File: src/rtl/xblock_pkg.sv
// Shared definitions for the X-block compute unit.
// CU state codes must stay identical to the register file's codes.
// LSU state codes are reported to the scheduler on lsu_state.
package xblock_pkg;

  localparam int DEFAULT_DATA_WIDTH = 16;

  // Compute-unit state codes
  localparam logic [3:0] CU_IDLE      = 4'd0;
  localparam logic [3:0] CU_FETCH     = 4'd1;
  localparam logic [3:0] CU_DECODE    = 4'd2;
  localparam logic [3:0] CU_REQ       = 4'd3;
  localparam logic [3:0] CU_WAIT      = 4'd4;
  localparam logic [3:0] CU_EXECUTE   = 4'd5;
  localparam logic [3:0] CU_WRITEBACK = 4'd6;
  localparam logic [3:0] CU_DONE      = 4'd7;

  // Load/store unit state codes
  typedef enum logic [1:0] {
    LSU_IDLE       = 2'd0,
    LSU_REQUESTING = 2'd1,
    LSU_DONE       = 2'd2,
    LSU_ERROR      = 2'd3
  } lsu_state_e;

endpackage

File: src/rtl/xblock_lsu_if.sv
// Data-memory request/response bus between the LSU and the shared arbiter.
// master = LSU side (issues requests), slave = memory/arbiter side.
interface xblock_lsu_if #(
  parameter int DATA_WIDTH = 16,
  parameter int ADDR_WIDTH = 8
);

  logic                  mem_read_valid;
  logic [ADDR_WIDTH-1:0] mem_read_addr;
  logic                  mem_read_ready;
  logic [DATA_WIDTH-1:0] mem_read_data;

  logic                  mem_write_valid;
  logic [ADDR_WIDTH-1:0] mem_write_addr;
  logic [DATA_WIDTH-1:0] mem_write_data;
  logic                  mem_write_ready;

  modport master (
    output mem_read_valid, mem_read_addr,
    input  mem_read_ready, mem_read_data,
    output mem_write_valid, mem_write_addr, mem_write_data,
    input  mem_write_ready
  );

  modport slave (
    input  mem_read_valid, mem_read_addr,
    output mem_read_ready, mem_read_data,
    input  mem_write_valid, mem_write_addr, mem_write_data,
    output mem_write_ready
  );

endinterface

File: src/rtl/xblock_lsu.sv
// Per-X-block load/store unit.
// Issues one memory read or write per load/store instruction while the CU
// sits in WAIT, returns the loaded word for writeback, and aborts cleanly
// when the CU goes idle or the block is disabled.
// Optional watchdog: define XBLOCK_LSU_TIMEOUT_EN to abandon a request that
// is not answered within TIMEOUT_CYCLES cycles (sets sticky lsu_error).
module xblock_lsu
  import xblock_pkg::*;
#(
  parameter int DATA_WIDTH     = DEFAULT_DATA_WIDTH,
  parameter int ADDR_WIDTH     = 8,
  parameter int TIMEOUT_CYCLES = 255
) (
  input  logic                  clk,
  input  logic                  reset,
  input  logic                  lsu_enable,
  input  logic [3:0]            cu_state,
  input  logic                  is_read,
  input  logic                  is_write,
  input  logic [DATA_WIDTH-1:0] rs1_data,
  input  logic [DATA_WIDTH-1:0] rs2_data,
  xblock_lsu_if.master          mem,
  output logic [1:0]            lsu_state,
  output logic [DATA_WIDTH-1:0] lsu_load_data,
  output logic                  lsu_error
);

  lsu_state_e            state_q, state_d;
  logic                  read_valid_q, read_valid_d;
  logic [ADDR_WIDTH-1:0] read_addr_q, read_addr_d;
  logic                  write_valid_q, write_valid_d;
  logic [ADDR_WIDTH-1:0] write_addr_q, write_addr_d;
  logic [DATA_WIDTH-1:0] write_data_q, write_data_d;
  logic [DATA_WIDTH-1:0] load_data_q, load_data_d;
  logic                  abort;

  // CU leaving the instruction or the block being disabled withdraws any request
  assign abort = !lsu_enable || (cu_state == CU_IDLE);

`ifdef XBLOCK_LSU_TIMEOUT_EN
  localparam int CNT_W = $clog2(TIMEOUT_CYCLES + 1);
  logic [CNT_W-1:0] cnt_q, cnt_d;
  logic             error_q, error_d;
  logic             timeout_hit;

  // Last unanswered cycle: the count would reach TIMEOUT_CYCLES on this edge
  assign timeout_hit = (cnt_q == CNT_W'(TIMEOUT_CYCLES - 1));
  assign lsu_error   = error_q;
`else
  logic unused_timeout;

  assign lsu_error      = 1'b0;
  assign unused_timeout = TIMEOUT_CYCLES[0];
`endif

  // Only the low address bits of rs2 reach memory
  logic unused_addr_bits;
  assign unused_addr_bits = &{1'b0, rs2_data[DATA_WIDTH-1:ADDR_WIDTH]};

  // Next-state and next-output logic
  // NOTE: every signal written here gets a default first so no latch is inferred.
  always_comb begin
    state_d       = state_q;
    read_valid_d  = read_valid_q;
    read_addr_d   = read_addr_q;
    write_valid_d = write_valid_q;
    write_addr_d  = write_addr_q;
    write_data_d  = write_data_q;
    load_data_d   = load_data_q;
`ifdef XBLOCK_LSU_TIMEOUT_EN
    cnt_d         = cnt_q;
    error_d       = error_q;
`endif

    case (state_q)
      LSU_IDLE: begin
        if (cu_state == CU_WAIT && (is_read || is_write)) begin
          state_d = LSU_REQUESTING;
          if (is_read) begin
            // Read wins when both are decoded
            read_valid_d = 1'b1;
            read_addr_d  = rs2_data[ADDR_WIDTH-1:0];
          end else begin
            write_valid_d = 1'b1;
            write_addr_d  = rs2_data[ADDR_WIDTH-1:0];
            write_data_d  = rs1_data;
          end
`ifdef XBLOCK_LSU_TIMEOUT_EN
          cnt_d = '0;
`endif
        end
      end
      LSU_REQUESTING: begin
        if (read_valid_q && mem.mem_read_ready) begin
          read_valid_d = 1'b0;
          load_data_d  = mem.mem_read_data;
          state_d      = LSU_DONE;
        end else if (write_valid_q && mem.mem_write_ready) begin
          write_valid_d = 1'b0;
          state_d       = LSU_DONE;
        end
`ifdef XBLOCK_LSU_TIMEOUT_EN
        else if (timeout_hit) begin
          read_valid_d  = 1'b0;
          write_valid_d = 1'b0;
          error_d       = 1'b1;
          state_d       = LSU_ERROR;
        end else begin
          cnt_d = cnt_q + 1'b1;
        end
`endif
      end
      LSU_DONE: begin
        if (cu_state == CU_WRITEBACK) state_d = LSU_IDLE;
      end
      default: begin
        // ERROR is left only through the abort path below
      end
    endcase

    if (abort) begin
      state_d       = LSU_IDLE;
      read_valid_d  = 1'b0;
      write_valid_d = 1'b0;
      load_data_d   = load_data_q;
`ifdef XBLOCK_LSU_TIMEOUT_EN
      error_d       = error_q;
`endif
    end
  end

  // State and output registers with synchronous reset
  // NOTE: sequential state uses non-blocking assignments so all flops update together.
  always_ff @(posedge clk) begin
    if (reset) begin
      state_q       <= LSU_IDLE;
      read_valid_q  <= 1'b0;
      read_addr_q   <= '0;
      write_valid_q <= 1'b0;
      write_addr_q  <= '0;
      write_data_q  <= '0;
      load_data_q   <= '0;
`ifdef XBLOCK_LSU_TIMEOUT_EN
      cnt_q         <= '0;
      error_q       <= 1'b0;
`endif
    end else begin
      state_q       <= state_d;
      read_valid_q  <= read_valid_d;
      read_addr_q   <= read_addr_d;
      write_valid_q <= write_valid_d;
      write_addr_q  <= write_addr_d;
      write_data_q  <= write_data_d;
      load_data_q   <= load_data_d;
`ifdef XBLOCK_LSU_TIMEOUT_EN
      cnt_q         <= cnt_d;
      error_q       <= error_d;
`endif
    end
  end

  assign mem.mem_read_valid  = read_valid_q;
  assign mem.mem_read_addr   = read_addr_q;
  assign mem.mem_write_valid = write_valid_q;
  assign mem.mem_write_addr  = write_addr_q;
  assign mem.mem_write_data  = write_data_q;
  assign lsu_state           = state_q;
  assign lsu_load_data       = load_data_q;

endmodule

File: src/flat_wrapper.sv
// flat-port wrapper written by rule: the top's interface ports become plain ports
module xblock_lsu_flat import xblock_pkg::*;
#(
  parameter int DATA_WIDTH     = DEFAULT_DATA_WIDTH,
  parameter int ADDR_WIDTH     = 8,
  parameter int TIMEOUT_CYCLES = 255
)
  (clk, reset, lsu_enable, cu_state, is_read, is_write, rs1_data, rs2_data, lsu_state, lsu_load_data, lsu_error, mem_mem_read_valid, mem_mem_read_addr, mem_mem_read_ready, mem_mem_read_data, mem_mem_write_valid, mem_mem_write_addr, mem_mem_write_data, mem_mem_write_ready);
  xblock_lsu_if #(.DATA_WIDTH(DATA_WIDTH), .ADDR_WIDTH(ADDR_WIDTH)) mem_i ();
  input  logic clk;
  input  logic reset;
  input  logic lsu_enable;
  input  logic [3:0] cu_state;
  input  logic is_read;
  input  logic is_write;
  input  logic [DATA_WIDTH-1:0] rs1_data;
  input  logic [DATA_WIDTH-1:0] rs2_data;
  output logic [1:0] lsu_state;
  output logic [DATA_WIDTH-1:0] lsu_load_data;
  output logic lsu_error;
  output wire logic [$bits(mem_i.mem_read_valid)-1:0] mem_mem_read_valid;
  output wire logic [$bits(mem_i.mem_read_addr)-1:0] mem_mem_read_addr;
  input wire logic [$bits(mem_i.mem_read_ready)-1:0] mem_mem_read_ready;
  input wire logic [$bits(mem_i.mem_read_data)-1:0] mem_mem_read_data;
  output wire logic [$bits(mem_i.mem_write_valid)-1:0] mem_mem_write_valid;
  output wire logic [$bits(mem_i.mem_write_addr)-1:0] mem_mem_write_addr;
  output wire logic [$bits(mem_i.mem_write_data)-1:0] mem_mem_write_data;
  input wire logic [$bits(mem_i.mem_write_ready)-1:0] mem_mem_write_ready;
  assign mem_mem_read_valid = mem_i.mem_read_valid;
  assign mem_mem_read_addr = mem_i.mem_read_addr;
  assign mem_i.mem_read_ready = mem_mem_read_ready;
  assign mem_i.mem_read_data = mem_mem_read_data;
  assign mem_mem_write_valid = mem_i.mem_write_valid;
  assign mem_mem_write_addr = mem_i.mem_write_addr;
  assign mem_mem_write_data = mem_i.mem_write_data;
  assign mem_i.mem_write_ready = mem_mem_write_ready;
  xblock_lsu #(.DATA_WIDTH(DATA_WIDTH), .ADDR_WIDTH(ADDR_WIDTH), .TIMEOUT_CYCLES(TIMEOUT_CYCLES)) u_core (.clk(clk), .reset(reset), .lsu_enable(lsu_enable), .cu_state(cu_state), .is_read(is_read), .is_write(is_write), .rs1_data(rs1_data), .rs2_data(rs2_data), .mem(mem_i), .lsu_state(lsu_state), .lsu_load_data(lsu_load_data), .lsu_error(lsu_error));
endmodule
File: config.mk
export PLATFORM = asap7
export DESIGN_NAME = xblock_lsu_flat
export DESIGN_NICKNAME = d
export VERILOG_FILES = /design/src/rtl/xblock_pkg.sv /design/src/rtl/xblock_lsu_if.sv /design/src/rtl/xblock_lsu.sv /design/src/flat_wrapper.sv
export SDC_FILE = /design/constraint.sdc
export NUM_CORES = 1
export LEC_CHECK = 0
export ABC_AREA = 1
export ABC_CLOCK_PERIOD_IN_PS = 400
export BUFFER_PORTS_ARGS = -buffer_cell BUFx4_ASAP7_75t_R
export CORE_MARGIN = 1.2
export CORE_UTILIZATION = 40
export CORNER = WC
export CTS_CLUSTER_SIZE = 14
export DETAILED_ROUTE_END_ITERATION = 8
export PLACE_DENSITY = 0.78
export SYNTH_ARGS = -nofsm -noshare
export SYNTH_HDL_FRONTEND = slang
export SYNTH_SLANG_ARGS = --single-unit
File: constraint.sdc
# times in ps, capacitances in fF
create_clock -name clk -period 400 [get_ports clk]
set_input_delay 40 -clock clk [delete_from_list [all_inputs] [get_ports clk]]
set_output_delay 40 -clock clk [all_outputs]
set_load 5 [all_outputs]
# Word level (Yosys, flattened, before mapping)
# Index checks and enable logic that the tools add are counted.
# W data, S select, Z words.
# totals
out_inout_bits	53
input_bits	59
regBits	52
word_cells	52
# classes
n_eq_ne	12
bitwise_logic	2
reduce_logical	17
n_mux	14
# ops
cell	count
$reduce_and A3 Y1	3
$eq A4 B3 Y1 const B	2
$mux W2	4
$ne A2 B1 Y1 const B	4
$reduce_and A4 Y1	2
$mux W1	7
$ne A2 B2 Y1 const B	3
$pmux W2 S3	1
$reduce_and A5 Y1	1
$logic_not A4 Y1	1
$pmux W1 S2	2
$logic_and A1 B1 Y1	3
$ne A3 B1 Y1 const B	1
$reduce_bool A3 Y1	1
$eq A2 B1 Y1 const B	1
$eq A2 B2 Y1 const B	1
$logic_not A2 Y1	1
$logic_or A1 B1 Y1	2
$not A1 Y1	2
$reduce_bool A2 Y1	1
$reduce_or A2 Y1	1
$logic_not A1 Y1	1

# Logic depth before layout (Yosys ltp)
# Gate-level depths: netlist (run 1).
# logic_depth
depth_word	4
ltp_mapped	9
depth_no_buf	8

# Worst setup path after synthesis (run 1)
# Ideal clock, no wire load.
# synth_path
kind	register to register
from	register u_core.state_q[1], in the netlist u_core.lsu_state[1]
to	register u_core.load_data_q[10], in the netlist u_core.lsu_load_data[10]
required_time_ps	371.7
period_less_slack_ps	385.8
setup_time_ps	28.3
n_path_buf	1
arrival_time_ps	357.5
stages_incl_launch_ff	9
path_slack_ps	14.2
cell_sequence	DFFHQNx1 -> INVx4 -> NOR2x2 -> NAND2x2 -> INVx4 -> AND2x4 -> BUFx12f -> NOR2x1 -> OA21x2
# synth_via
elab_chain_len	2
# synth_rtl
item	line_no	source
start: declaration	xblock_lsu.sv:28	lsu_state_e state_q, state_d;
start signal: assignment	xblock_lsu.sv:148	state_q <= state_d;
$eq A2 B1 Y1	xblock_lsu.sv:75	case (state_q)
$reduce_and A3 Y1 (no source line)	n/a	
end signal: assignment	xblock_lsu.sv:154	load_data_q <= load_data_d;
end: declaration	xblock_lsu.sv:34	logic [DATA_WIDTH-1:0] load_data_q, load_data_d;
# Every way passes these cells.
# A chain may end at the register's enable or synchronous reset.

# Final worst setup path (run 1)
# layout_path
from	register u_core.state_q[0], in the netlist u_core.lsu_state[0]
to	output port lsu_state[0]
# layout_rtl
item	line_no	source
end: declaration	flat_wrapper.sv:18	output logic [1:0] lsu_state;
# No word-level cell between the ends.

==> metrics.log, run 1 <==
INFO  metric crit_family = buffers and inverters
INFO  metric leakagePower = 804 nW
INFO  metric fp-row-count = 34
INFO  metric htree_num_levels = 2
INFO  metric cts_inserted_buffers = 5
INFO  metric finalWirelength = 723 um
INFO  metric drt_first_pass_iters = 3
INFO  metric crit_fanout = 4
INFO  metric synth-seq-area-share = 0.414
INFO  metric drc_errors = 0
INFO  metric finalCoreUtilization = 0.582
INFO  metric cp_data_arrival_time = 338 ps
INFO  metric syn_area = 36.6 um^2
INFO  metric num_antenna_cells = 0
INFO  metric rsz_0062_raised_after_global_routing = false
INFO  metric pwr_density_cell = 4480 mW/mm^2
INFO  metric worst_slew_margin_rel = 0.427
INFO  metric cp_slowest_stage_delay = 118 ps
INFO  metric criticalPathCategory = flop to primary output
INFO  metric m4_wirelength = 84 um
INFO  metric worst_ep_required_time = 360 ps
INFO  metric timing.final.max_slew_violations = 0
INFO  metric clk_pin_slew_worst_paths = 70 ps
INFO  metric proportion_of_register_bits_with_asynchronous_set_or_reset_after_synthesis = 0
INFO  metric route.vias.total = 2679
INFO  metric boundaryPins = 112
INFO  metric grt_pass1_vias = 2784
INFO  metric dp.cells = 449
INFO  metric clock_latency = 85 ps
INFO  metric grt_start_max_net_pins = 33
INFO  metric synth_fp_nets = 344
INFO  metric num-nets-final = 472
INFO  metric grt_use_total = 0.0643
INFO  metric worst_setup_path_start_kind = flop
INFO  metric antenna_nets_post_route = 0
INFO  metric final_common_cell = BUFx4
INFO  metric placement.cell_area = 48.0 um^2
INFO  metric gp_routability_congestion = 0.536
INFO  metric max_clock_freq = 2650 MHz
INFO  metric avgRoutedWirePerCell = 1.50 um
INFO  metric final-instance-count-excl-fill = 482
INFO  metric report.final.hold_viol_count = 0
INFO  metric tritoncts = built
INFO  metric dieArea = 143 um^2
INFO  metric initial_core_util = 0.420
INFO  metric total_overflow_reported_by_the_global_router = 0
INFO  metric postLayoutSetupSlackWorst = 22.4 ps
INFO  metric post-place-ws = 32.8 ps
INFO  metric endpoint_kind = primary output
INFO  metric totalNegativeSetupSlack = 0 ps
INFO  metric drive_above_1_share = 0.430
INFO  metric grt_pass1_wl = 1200 um
INFO  metric final_cell_mix = BUFx4, INVx1, DFFHQNx1
INFO  metric m3_length = 309 um
INFO  metric setup_viol_count_final = 0
INFO  metric ctsLongestPathBuffers = 2
INFO  metric area_growth = 38.7%
INFO  metric cts_resized = 0
INFO  metric cap_viol_max_count = 0
INFO  metric final.setup_skew = 8.77 ps
INFO  metric detail_route.iter0.violations = 70
INFO  metric clkSinkCount = 52
INFO  metric hold_path_class = input port to flop
INFO  metric buffers_inverters_on_critical_path = 3
INFO  metric result_of_the_run = finished, final reports clean
INFO  metric detail_route.vias_per_cell = 5.56
INFO  metric drt-m2-wl = 257 um
INFO  metric ys.warnings.count = 1
INFO  metric fin_crit_sh = 0.944
INFO  metric power = 228 uW
INFO  metric post_synth_inst_count = 285
INFO  metric finalHoldWorstSlack = 10.9 ps
INFO  metric fp.coreArea = 87.2 um^2
INFO  metric post_synth_num_cell_types = 24
INFO  metric final_cell_area = 50.8 um^2
INFO  metric die-height = 12.0 um
INFO  metric syn_area_per_cell = 0.129 um^2
INFO  metric port_buffers = 102
INFO  metric cts_root_buffer = BUFx2
INFO  metric critical_path_cell_by_cell = BUFx2 -> INVx1 -> BUFx4
INFO  metric worst_vdd_rail_ir_drop = 0.00178 V
INFO  metric post_cts.repair.setup_buffers = 0
INFO  metric ys_dominant_reg_cell = DFFHQNx1
INFO  metric minimum_clock_period_after_layout = 378 ps
INFO  metric tightest_slew = 183 ps
INFO  metric dieWidth = 12.0 um
INFO  metric crit_slowest_cell = DFFHQNx1
INFO  metric place_hpwl = 552 um
INFO  metric fillCellCount = 456
INFO  metric yosys_register_bits = 52
-- cell families (layout without fill, tap and decap cells) --
family,Yosys count,after routing,synth area share
AO/OA/AOI/OAI,68,68,0.245
flip-flops,52,52,0.414
buffers and inverters,83,212,0.134
other,1,1,0.00119
AND/OR/NAND/NOR,81,81,0.206
-- layer usage --
metal  share of wire  global-route usage  vias to the layer above
M7                 0                   0                        -
M6                 0                   0                        0
M5              0.10              0.0363                        0
M4              0.12              0.0352                       66
M3              0.43               0.122                      154
M2              0.36               0.124                     1320
M1                 -                   -                     1139
-- timing repair --
item / CTS / global route
hold endpoints to repair: 33 / 0
hold buffers: 25 / 0
endpoints found under the setup margin: 0 / 0
-- worst register-to-register path: cells and delay by family (launching register included) --
| kind | cells | stage delay, ps |
|---|---|---|
| flops | 1 | 127 |
| simple gates | 3 | 124 |
| buf+inv | 1 | 78 |
| compound gates | 1 | 26 |
-- Yosys cell counts (2+ instances only) --
master,n,area (um^2)
AOI211x1,24,4.20
BUFx12f,3,0.787
BUFx3,4,0.350
INVx1,64,2.80
NAND3x1,2,0.321
BUFx2,8,0.583
NAND2x2,2,0.292
DFFHQNx1,52,15.2
OA21x2,23,2.35
INVx4,2,0.175
AND2x2,3,0.262
AND3x1,18,1.57
AOI21x1,16,1.87
NOR2x1,43,3.76
OAI21x1,4,0.467
NAND2x1,9,0.787
-- flip-flops by register name, indices dropped and copies added (netlist names) --
register	count
u_core.mem.mem_write_data	16
u_core.lsu_state	2
u_core.mem.mem_read_valid	1
u_core.mem.mem_write_addr	8
u_core.mem.mem_read_addr	8
u_core.mem.mem_write_valid	1
u_core.lsu_load_data	16
-- final cells by class --
cell class | count | area [um^2] | area share
sequential | 52 | 15.2 | 0.298
tap | 68 | 1.98 | 0.0390
timing repair buffer | 137 | 13.1 | 0.257
tie | 1 | 0.0437 | 0.000861
inverter | 67 | 3.05 | 0.0600
clock buffer | 8 | 0.991 | 0.0195
multi-input combinational | 149 | 16.5 | 0.325
-- power by group --
part	internal, mW	total (mW)	switching [mW]
clock network	0.0352	0.0725	0.0373
registers	0.123	0.124	0.00101
logic	0.0167	0.0315	0.0142
total	0.175	0.228	0.0525
-- worst paths after layout --
check                                  to  cells after the start  slack (ps)                        from
min reg2reg    u_core.mem.mem_write_valid                      1          77  u_core.mem.mem_write_valid
max                          lsu_state[0]                      3          22         u_core.lsu_state[0]
max reg2reg  u_core.mem.mem_write_data[0]                      5          22         u_core.lsu_state[1]
min              u_core.lsu_load_data[13]                      4          11       mem_mem_read_data[13]
Power figures use the tool's default switching activity.
==> run 2, diff against run 1 <==
Settings changed: BUFFER_PORTS_ARGS -buffer_cell BUFx4_ASAP7_75t_R to -buffer_cell BUFx2_ASAP7_75t_R.
==> run 2 against run 1 <==
Clock power decreased by 23%. Power down 7.0%. Utilization shrank 0.18 points. Clock skew down 0.23 ps. Sequential power about the same. Critical path depth grew 2. First-iteration DRC count down 67%. Routed wire length increased by 4.8%. Worst hold slack gained 1.4 ps. Flip-flop and latch count unchanged. Highest routed layer unchanged.
==> metrics.log, run 2 (synthesized netlist as in run 1, its figures left out) <==
INFO  metric result_of_the_run = finished, final reports clean
INFO  metric clock_latency = 85 ps (about the same)
INFO  metric pwr_density_cell = 4180 mW/mm^2 (-6.7%)
INFO  metric antenna_nets_post_route = 0 (unchanged)
INFO  metric m4_wirelength = 72 um (-14%)
INFO  metric port_buffers = 102 (unchanged)
INFO  metric tritoncts = built
INFO  metric route.vias.total = 2820 (+5.3%)
INFO  metric total_overflow_reported_by_the_global_router = 0 (unchanged)
INFO  metric cts_hold_buffers = 63 (+150%)
INFO  metric pwr-share-clk = 0.262 (-0.056)
INFO  metric tightest_slew = 187 ps (+3.49 ps)
INFO  metric setup_viol_count_final = 0 (unchanged)
INFO  metric final-instance-count-excl-fill = 525 (+8.9%)
INFO  metric worst_ep_required_time = 460 ps (+100 ps)
INFO  metric drc_errors = 0 (unchanged)
INFO  metric criticalPathCategory = flop to flop
INFO  metric gp_routability_congestion = 0.530 (-1.1%)
INFO  metric drive_above_1_share = 0.484 (+0.0536)
INFO  metric grt_pass1_wl = 1230 um (+2.7%)
INFO  metric max_clock_freq = 2640 MHz (-0.34%)
INFO  metric num-nets-final = 515 (+9.1%)
INFO  metric drt_first_pass_iters = 3 (unchanged)
INFO  metric grt_pass1_vias = 2970 (+6.7%)
INFO  metric leakagePower = 704 nW (-12%)
INFO  metric cts_root_buffer = BUFx2
INFO  metric p_int = 155 uW (-11%)
INFO  metric fp-row-count = 34 (unchanged)
INFO  metric final.setup_skew = 8.54 ps (-0.230 ps)
INFO  metric initial_core_util = 0.420 (unchanged)
INFO  metric detail_route.iter0.violations = 23 (-67%)
INFO  metric endpoint_kind = flop
INFO  metric detail_route.vias_per_cell = 5.37 (-3.4%)
INFO  metric htree_num_levels = 2 (unchanged)
INFO  metric cts_inserted_buffers = 5 (unchanged)
INFO  metric clk_pin_slew_worst_paths = 72 ps (+3 ps)
INFO  metric cts_resized = 0 (unchanged)
INFO  metric dp.cells = 447 (-0.45%)
INFO  metric die-height = 12.0 um (unchanged)
INFO  metric fillCellCount = 445 (-2.4%)
INFO  metric grt_use_total = 0.0659 (+0.00157)
INFO  metric topRoutingLayerUsed = M5
INFO  metric totalNegativeSetupSlack = 0 ps (unchanged)
INFO  metric fin_crit_sh = 0.947 (+0.00321)
INFO  metric place_hpwl = 545 um (-1.4%)
INFO  metric rsz_0062_raised_after_global_routing = false
INFO  metric hold_path_class = input port to flop
INFO  metric timing.final.max_slew_violations = 0 (unchanged)
INFO  metric post-place-ws = 47.4 ps (+14.6 ps)
INFO  metric finalWirelength = 758 um (+4.8%)
INFO  metric num_antenna_cells = 0 (unchanged)
INFO  metric worst_slew_margin_rel = 0.416 (-0.0109)
INFO  metric power.sequential.fraction = 0.585 (+0.042)
INFO  metric m3_length = 353 um (+14%)
INFO  metric worst_setup_path_start_kind = flop
INFO  metric postLayoutSetupSlackWorst = 21.1 ps (-1.28 ps)
INFO  metric dieWidth = 12.0 um (unchanged)
INFO  metric final_cell_mix = BUFx2, INVx1, DFFHQNx1
INFO  metric crit_fanout = 32 (+28)
INFO  metric area_growth = 38.3%
INFO  metric final_common_cell = BUFx2
INFO  metric ctsLongestPathBuffers = 2 (unchanged)
INFO  metric grt_start_max_net_pins = 33 (unchanged)
INFO  metric cp_data_arrival_time = 439 ps (+101 ps)
INFO  metric fp.coreArea = 87.2 um^2 (unchanged)
INFO  metric drt-m2-wl = 268 um (+4.3%)
INFO  metric worst_vdd_rail_ir_drop = 0.00154 V (-13%)
INFO  metric cap_viol_max_count = 0 (unchanged)
INFO  metric post_cts.repair.setup_buffers = 0 (unchanged)
INFO  metric dieArea = 143 um^2 (unchanged)
INFO  metric comb_power_share = 0.153 (+0.015)
INFO  metric minimum_clock_period_after_layout = 379 ps (+1.28 ps)
INFO  metric clkSinkCount = 52 (unchanged)
INFO  metric power_switching = 56.0 uW (+6.6%)
INFO  metric avgRoutedWirePerCell = 1.44 um (-3.7%)
INFO  metric report.final.hold_viol_count = 0 (unchanged)
INFO  metric boundaryPins = 112 (unchanged)
INFO  metric power.switching_fraction = 0.264 (+0.0338)
-- run 2: cell count changes in the layout (fill, tap and decap cells not counted) --
cell | before | now
BUFx4 | 102 | 0
BUFx24 | 1 | 0
BUFx3 | 3 | 4
INVx5 | 0 | 1
BUFx2 | 37 | 180
INVx3 | 1 | 2
-- run 2: cell type report --
cell class / instances / area (um^2) / area share
clock buffer: 6 / 0.481 / 0.00950
sequential: 52 / 15.2 / 0.299
clock inverter: 2 / 0.175 / 0.00345
timing repair buffer: 180 / 13.3 / 0.262
inverter: 67 / 3.05 / 0.0602
tie: 1 / 0.0437 / 0.000864
tap: 68 / 1.98 / 0.0391
multi-input combinational: 149 / 16.5 / 0.326
-- run 2: layer usage --
metal	GRT usage	vias up
M4	0.0303	62
M2	0.124	1398
M1	-	1225
M7	0	-
M5	0.0313	0
M3	0.136	135
M6	0	0
-- run 2: worst max-delay path: stages, from the launching register on --
cell and delay [ps]:
DFFHQNx1 133, AND3x1 54, NAND2x1 33, BUFx6f 59, NOR2x1 33, AOI211x1 25
-- run 2: path summary, 6_finish.rpt --
kind	start	depth (start not counted)	end	slack, ps
setup / recovery	u_core.lsu_state[0]	5	u_core.mem.mem_write_addr[6]	21
hold / removal	reset	5	u_core.mem.mem_write_valid	12
setup reg to reg	u_core.lsu_state[0]	5	u_core.mem.mem_write_addr[6]	21
hold reg to reg	u_core.mem.mem_write_valid	1	u_core.mem.mem_write_valid	76
-- run 2: power by group through the flow --
stage / clock (mW) / combinational, mW / sequential, mW
floorplan: 0 / 0.0138 / 0.129
global placement: 0 / 0.0234 / 0.129
detailed placement: 0 / 0.0236 / 0.129
CTS: 0.0580 / 0.0317 / 0.124
global route: 0.0613 / 0.0341 / 0.124
finish: 0.0555 / 0.0324 / 0.124
-- run 2: through the flow --
step           total power [mW]   util  hold slack (ps)  cell area (um^2)
5_1_grt                   0.220  0.581             10.7              50.7
3_5_place_dp              0.152  0.515             75.7              44.9
3_3_place_gp              0.152  0.515             75.6              44.9
2_1_floorplan             0.143      -             47.0              36.6
4_1_cts                   0.214  0.575           0.0190              50.1
6_report                  0.212  0.581             12.3              50.7
==> run 3, diff against run 2 <==
Settings changed: CAP_MARGIN set to 20, CORE_UTILIZATION 40 to 45, PLACE_DENSITY 0.78 to 0.85.
==> run 3 against run 2 <==
Setup slack improved by 11 ps. Global-route usage increased by 0.63 points. Combinational power decreased by 2%. First-iteration DRC count increased to 3.2 times the previous value. Cell count decreased by 1.9%. Routed wire length increased by 5.3%. Sequential share of layout area increased by 0.21 points. Via count increased by 1.6%. Clock skew increased by 0.83 ps. Non-clock buffer count decreased by 6. Critical endpoint unchanged. Largest power group unchanged.
==> metrics.log, run 3 (synthesized netlist as in run 1, its figures left out) <==
INFO  metric m4_wirelength = 50 um (-31%)
INFO  metric fp-row-count = 32 (-5.9%)
INFO  metric initial_core_util = 0.473 (+0.0531)
INFO  metric gr-usage-m2 = 0.145 (+0.0207)
INFO  metric drt_first_pass_iters = 4 (+1)
INFO  metric drc_errors = 0 (unchanged)
INFO  metric multiInputGateArea = 16.5 um^2 (unchanged)
INFO  metric grt_pass1_wl = 1270 um (+3.0%)
INFO  metric register_area = 15.2 um^2 (unchanged)
INFO  metric port_buffers = 102 (unchanged)
INFO  metric r2r_slack = 32 ps (+11 ps)
INFO  metric worst_setup_path_start_kind = flop
INFO  metric fillCellCount = 385 (-13%)
INFO  metric die-height = 11.4 um (-4.6%)
INFO  metric post-place-ws = 51.0 ps (+3.55 ps)
INFO  metric placement.cell_area = 44.8 um^2 (-0.29%)
INFO  metric worst_ep_required_time = 460 ps (about the same)
INFO  metric max_clock_freq = 2720 MHz (+3.0%)
INFO  metric boundaryPins = 112 (unchanged)
INFO  metric pwr_density_cell = 4430 mW/mm^2 (+6.0%)
INFO  metric avgRoutedWirePerCell = 1.55 um (+7.3%)
INFO  metric result_of_the_run = finished, final reports clean
INFO  metric cp_data_arrival_time = 428 ps (-10 ps)
INFO  metric route.vias.total = 2866 (+1.6%)
INFO  metric tritoncts = built
INFO  metric use_m4 = 0.0212 (-0.00912)
INFO  metric totalNegativeSetupSlack = 0 ps (unchanged)
INFO  metric clkSinkCount = 52 (unchanged)
INFO  metric antenna_nets_post_route = 0 (unchanged)
INFO  metric worstRegToRegCells = 5 (unchanged)
INFO  metric m3_length = 388 um (+9.9%)
INFO  metric cts_inserted_buffers = 5 (unchanged)
INFO  metric grt_start_max_net_pins = 25 (-24%)
INFO  metric place_hpwl = 559 um (+2.6%)
INFO  metric ctsLongestPathBuffers = 2 (unchanged)
INFO  metric postLayoutSetupSlackWorst = 32.0 ps (+10.9 ps)
INFO  metric hold_path_startpoint = rs2_data[7]
INFO  metric crit_fanout = 24 (-25%)
INFO  metric timing.hold.worst_endpoint = u_core.mem.mem_write_addr[7]
INFO  metric drt-m2-wl = 290 um (+8.2%)
INFO  metric worst_vdd_rail_ir_drop = 0.00179 V (+16%)
INFO  metric leakagePower = 703 nW (-0.15%)
INFO  metric final.setup_skew = 9.37 ps (+0.826 ps)
INFO  metric num_antenna_cells = 0 (unchanged)
INFO  metric dieWidth = 11.4 um (-4.6%)
INFO  metric fp.coreArea = 77.4 um^2 (-11%)
INFO  metric report.final.hold_viol_count = 0 (unchanged)
INFO  metric minimum_clock_period_after_layout = 368 ps (-10.9 ps)
INFO  metric hold_path_class = input port to flop
INFO  metric critical_path.reg2reg.startpoint = u_core.lsu_state[0]
INFO  metric criticalPathCategory = flop to flop
INFO  metric tightest_slew = 153 ps (-33.9 ps)
INFO  metric detail_route.vias_per_cell = 5.57 (+3.6%)
INFO  metric htree_num_levels = 2 (unchanged)
INFO  metric clk_pin_slew_worst_paths = 77 ps (+4 ps)
INFO  metric groute.layer.m3.usage = 0.145 (+0.00932)
INFO  metric final_cell_area = 50.3 um^2 (-0.69%)
INFO  metric cap_viol_max_count = 0 (unchanged)
INFO  metric setup_viol_count_final = 0 (unchanged)
INFO  metric worst_slew_margin_rel = 0.522 (+0.106)
INFO  metric timing.final.max_slew_violations = 0 (unchanged)
INFO  metric drive_above_1_share = 0.477 (-0.00687)
INFO  metric area_growth = 37.3%
INFO  metric cts_root_buffer = BUFx2
INFO  metric finalWirelength = 798 um (+5.3%)
INFO  metric power = 223 uW (+5.3%)
INFO  metric gp_routability_congestion = 0.524 (-1.1%)
INFO  metric final_cell_mix = BUFx2, INVx1, DFFHQNx1
INFO  metric fin_crit_sh = 0.920 (-0.0272)
INFO  metric post_cts.repair.setup_buffers = 0 (unchanged)
INFO  metric num-nets-final = 509 (-1.2%)
INFO  metric final-instance-count-excl-fill = 515 (-1.9%)
INFO  metric r2r_end = u_core.mem.mem_write_addr[6]
INFO  metric dieArea = 130 um^2 (-8.9%)
INFO  metric endpoint_kind = flop
INFO  metric routing_layer_with_the_top_usage_in_global_route = M3
INFO  metric total_overflow_reported_by_the_global_router = 0 (unchanged)
INFO  metric detail_route.iter0.violations = 74 (+220%)
INFO  metric final_common_cell = BUFx2
INFO  metric grt_pass1_vias = 2847 (-4.1%)
INFO  metric grt_use_total = 0.0722 (+0.00630)
INFO  metric clock_latency = 86 ps (about the same)
INFO  metric min_path_cells = 4 (-1)
INFO  metric dp.cells = 443 (-0.89%)
INFO  metric rsz_0062_raised_after_global_routing = false
run 3: cell types whose count changed in the layout (fill, tap and decap cells not counted), sizes merged:
cell,change
BUF,-5
INV,-1
run 3: through the flow:
step	util	hold slack [ps]
6_report	0.649	3.10
5_1_grt	0.649	0.437
2_1_floorplan	-	47.0
4_1_cts	0.642	0.0583
3_3_place_gp	0.578	75.1
3_5_place_dp	0.578	75.6
run 3: what timing repair did:
| item | 4_1_cts | 5_1_grt |
|---|---|---|
| gates resized for setup | 0 | 0 |
| endpoints found under the hold margin | 48 | 12 |
| hold buffers | 56 | 8 |
run 3: layout make-up:
| cell class | instances | share of cell area |
|---|---|---|
| repair buffers | 174 | 0.254 |
| multi-input cells | 149 | 0.328 |
| clock inverters | 1 | 0.00203 |
| inverters | 67 | 0.0606 |
| tie cells | 1 | 0.000870 |
| well taps | 64 | 0.0371 |
| clock buffers | 7 | 0.0154 |
| flip-flops and latches | 52 | 0.301 |
run 3: worst max-delay path by stage:
| stage | startpoint | to | slack, ps |
|---|---|---|---|
| final | u_core.lsu_state[0] | u_core.mem.mem_write_addr[6] | 32 |
| after global routing | u_core.lsu_state[0] | u_core.mem.mem_write_addr[1] | 16 |
| after CTS | u_core.lsu_state[0] | u_core.mem.mem_write_addr[1] | 33 |
| after detailed placement | u_core.lsu_state[0] | u_core.mem.mem_write_addr[1] | 51 |
| after global placement | u_core.lsu_state[1] | u_core.lsu_load_data[6] | 51 |
| after floorplan | u_core.lsu_state[1] | u_core.lsu_load_data[10] | 14 |
run 3: where the power goes:
part	leakage, nW	switching, mW	internal (mW)	total, mW
logic	557	0.0157	0.0157	0.0319
registers	131	0.00104	0.123	0.124
clock network	15.0	0.0390	0.0282	0.0672
total	703	0.0558	0.167	0.223
run 3: per-layer routing:
metal  share of wire  vias up
M1                 -     1213
M2              0.36     1435
M3              0.49      151
M4             0.063       65
M5             0.085        2
M6                 0        0
M7                 0        -
run 3: critical path, cell delays in order (launching register included):
cell and delay [ps]:
DFFHQNx1 132, AND3x1 53, NAND2x1 27, BUFx5 65
NOR2x1 31, AOI211x1 26
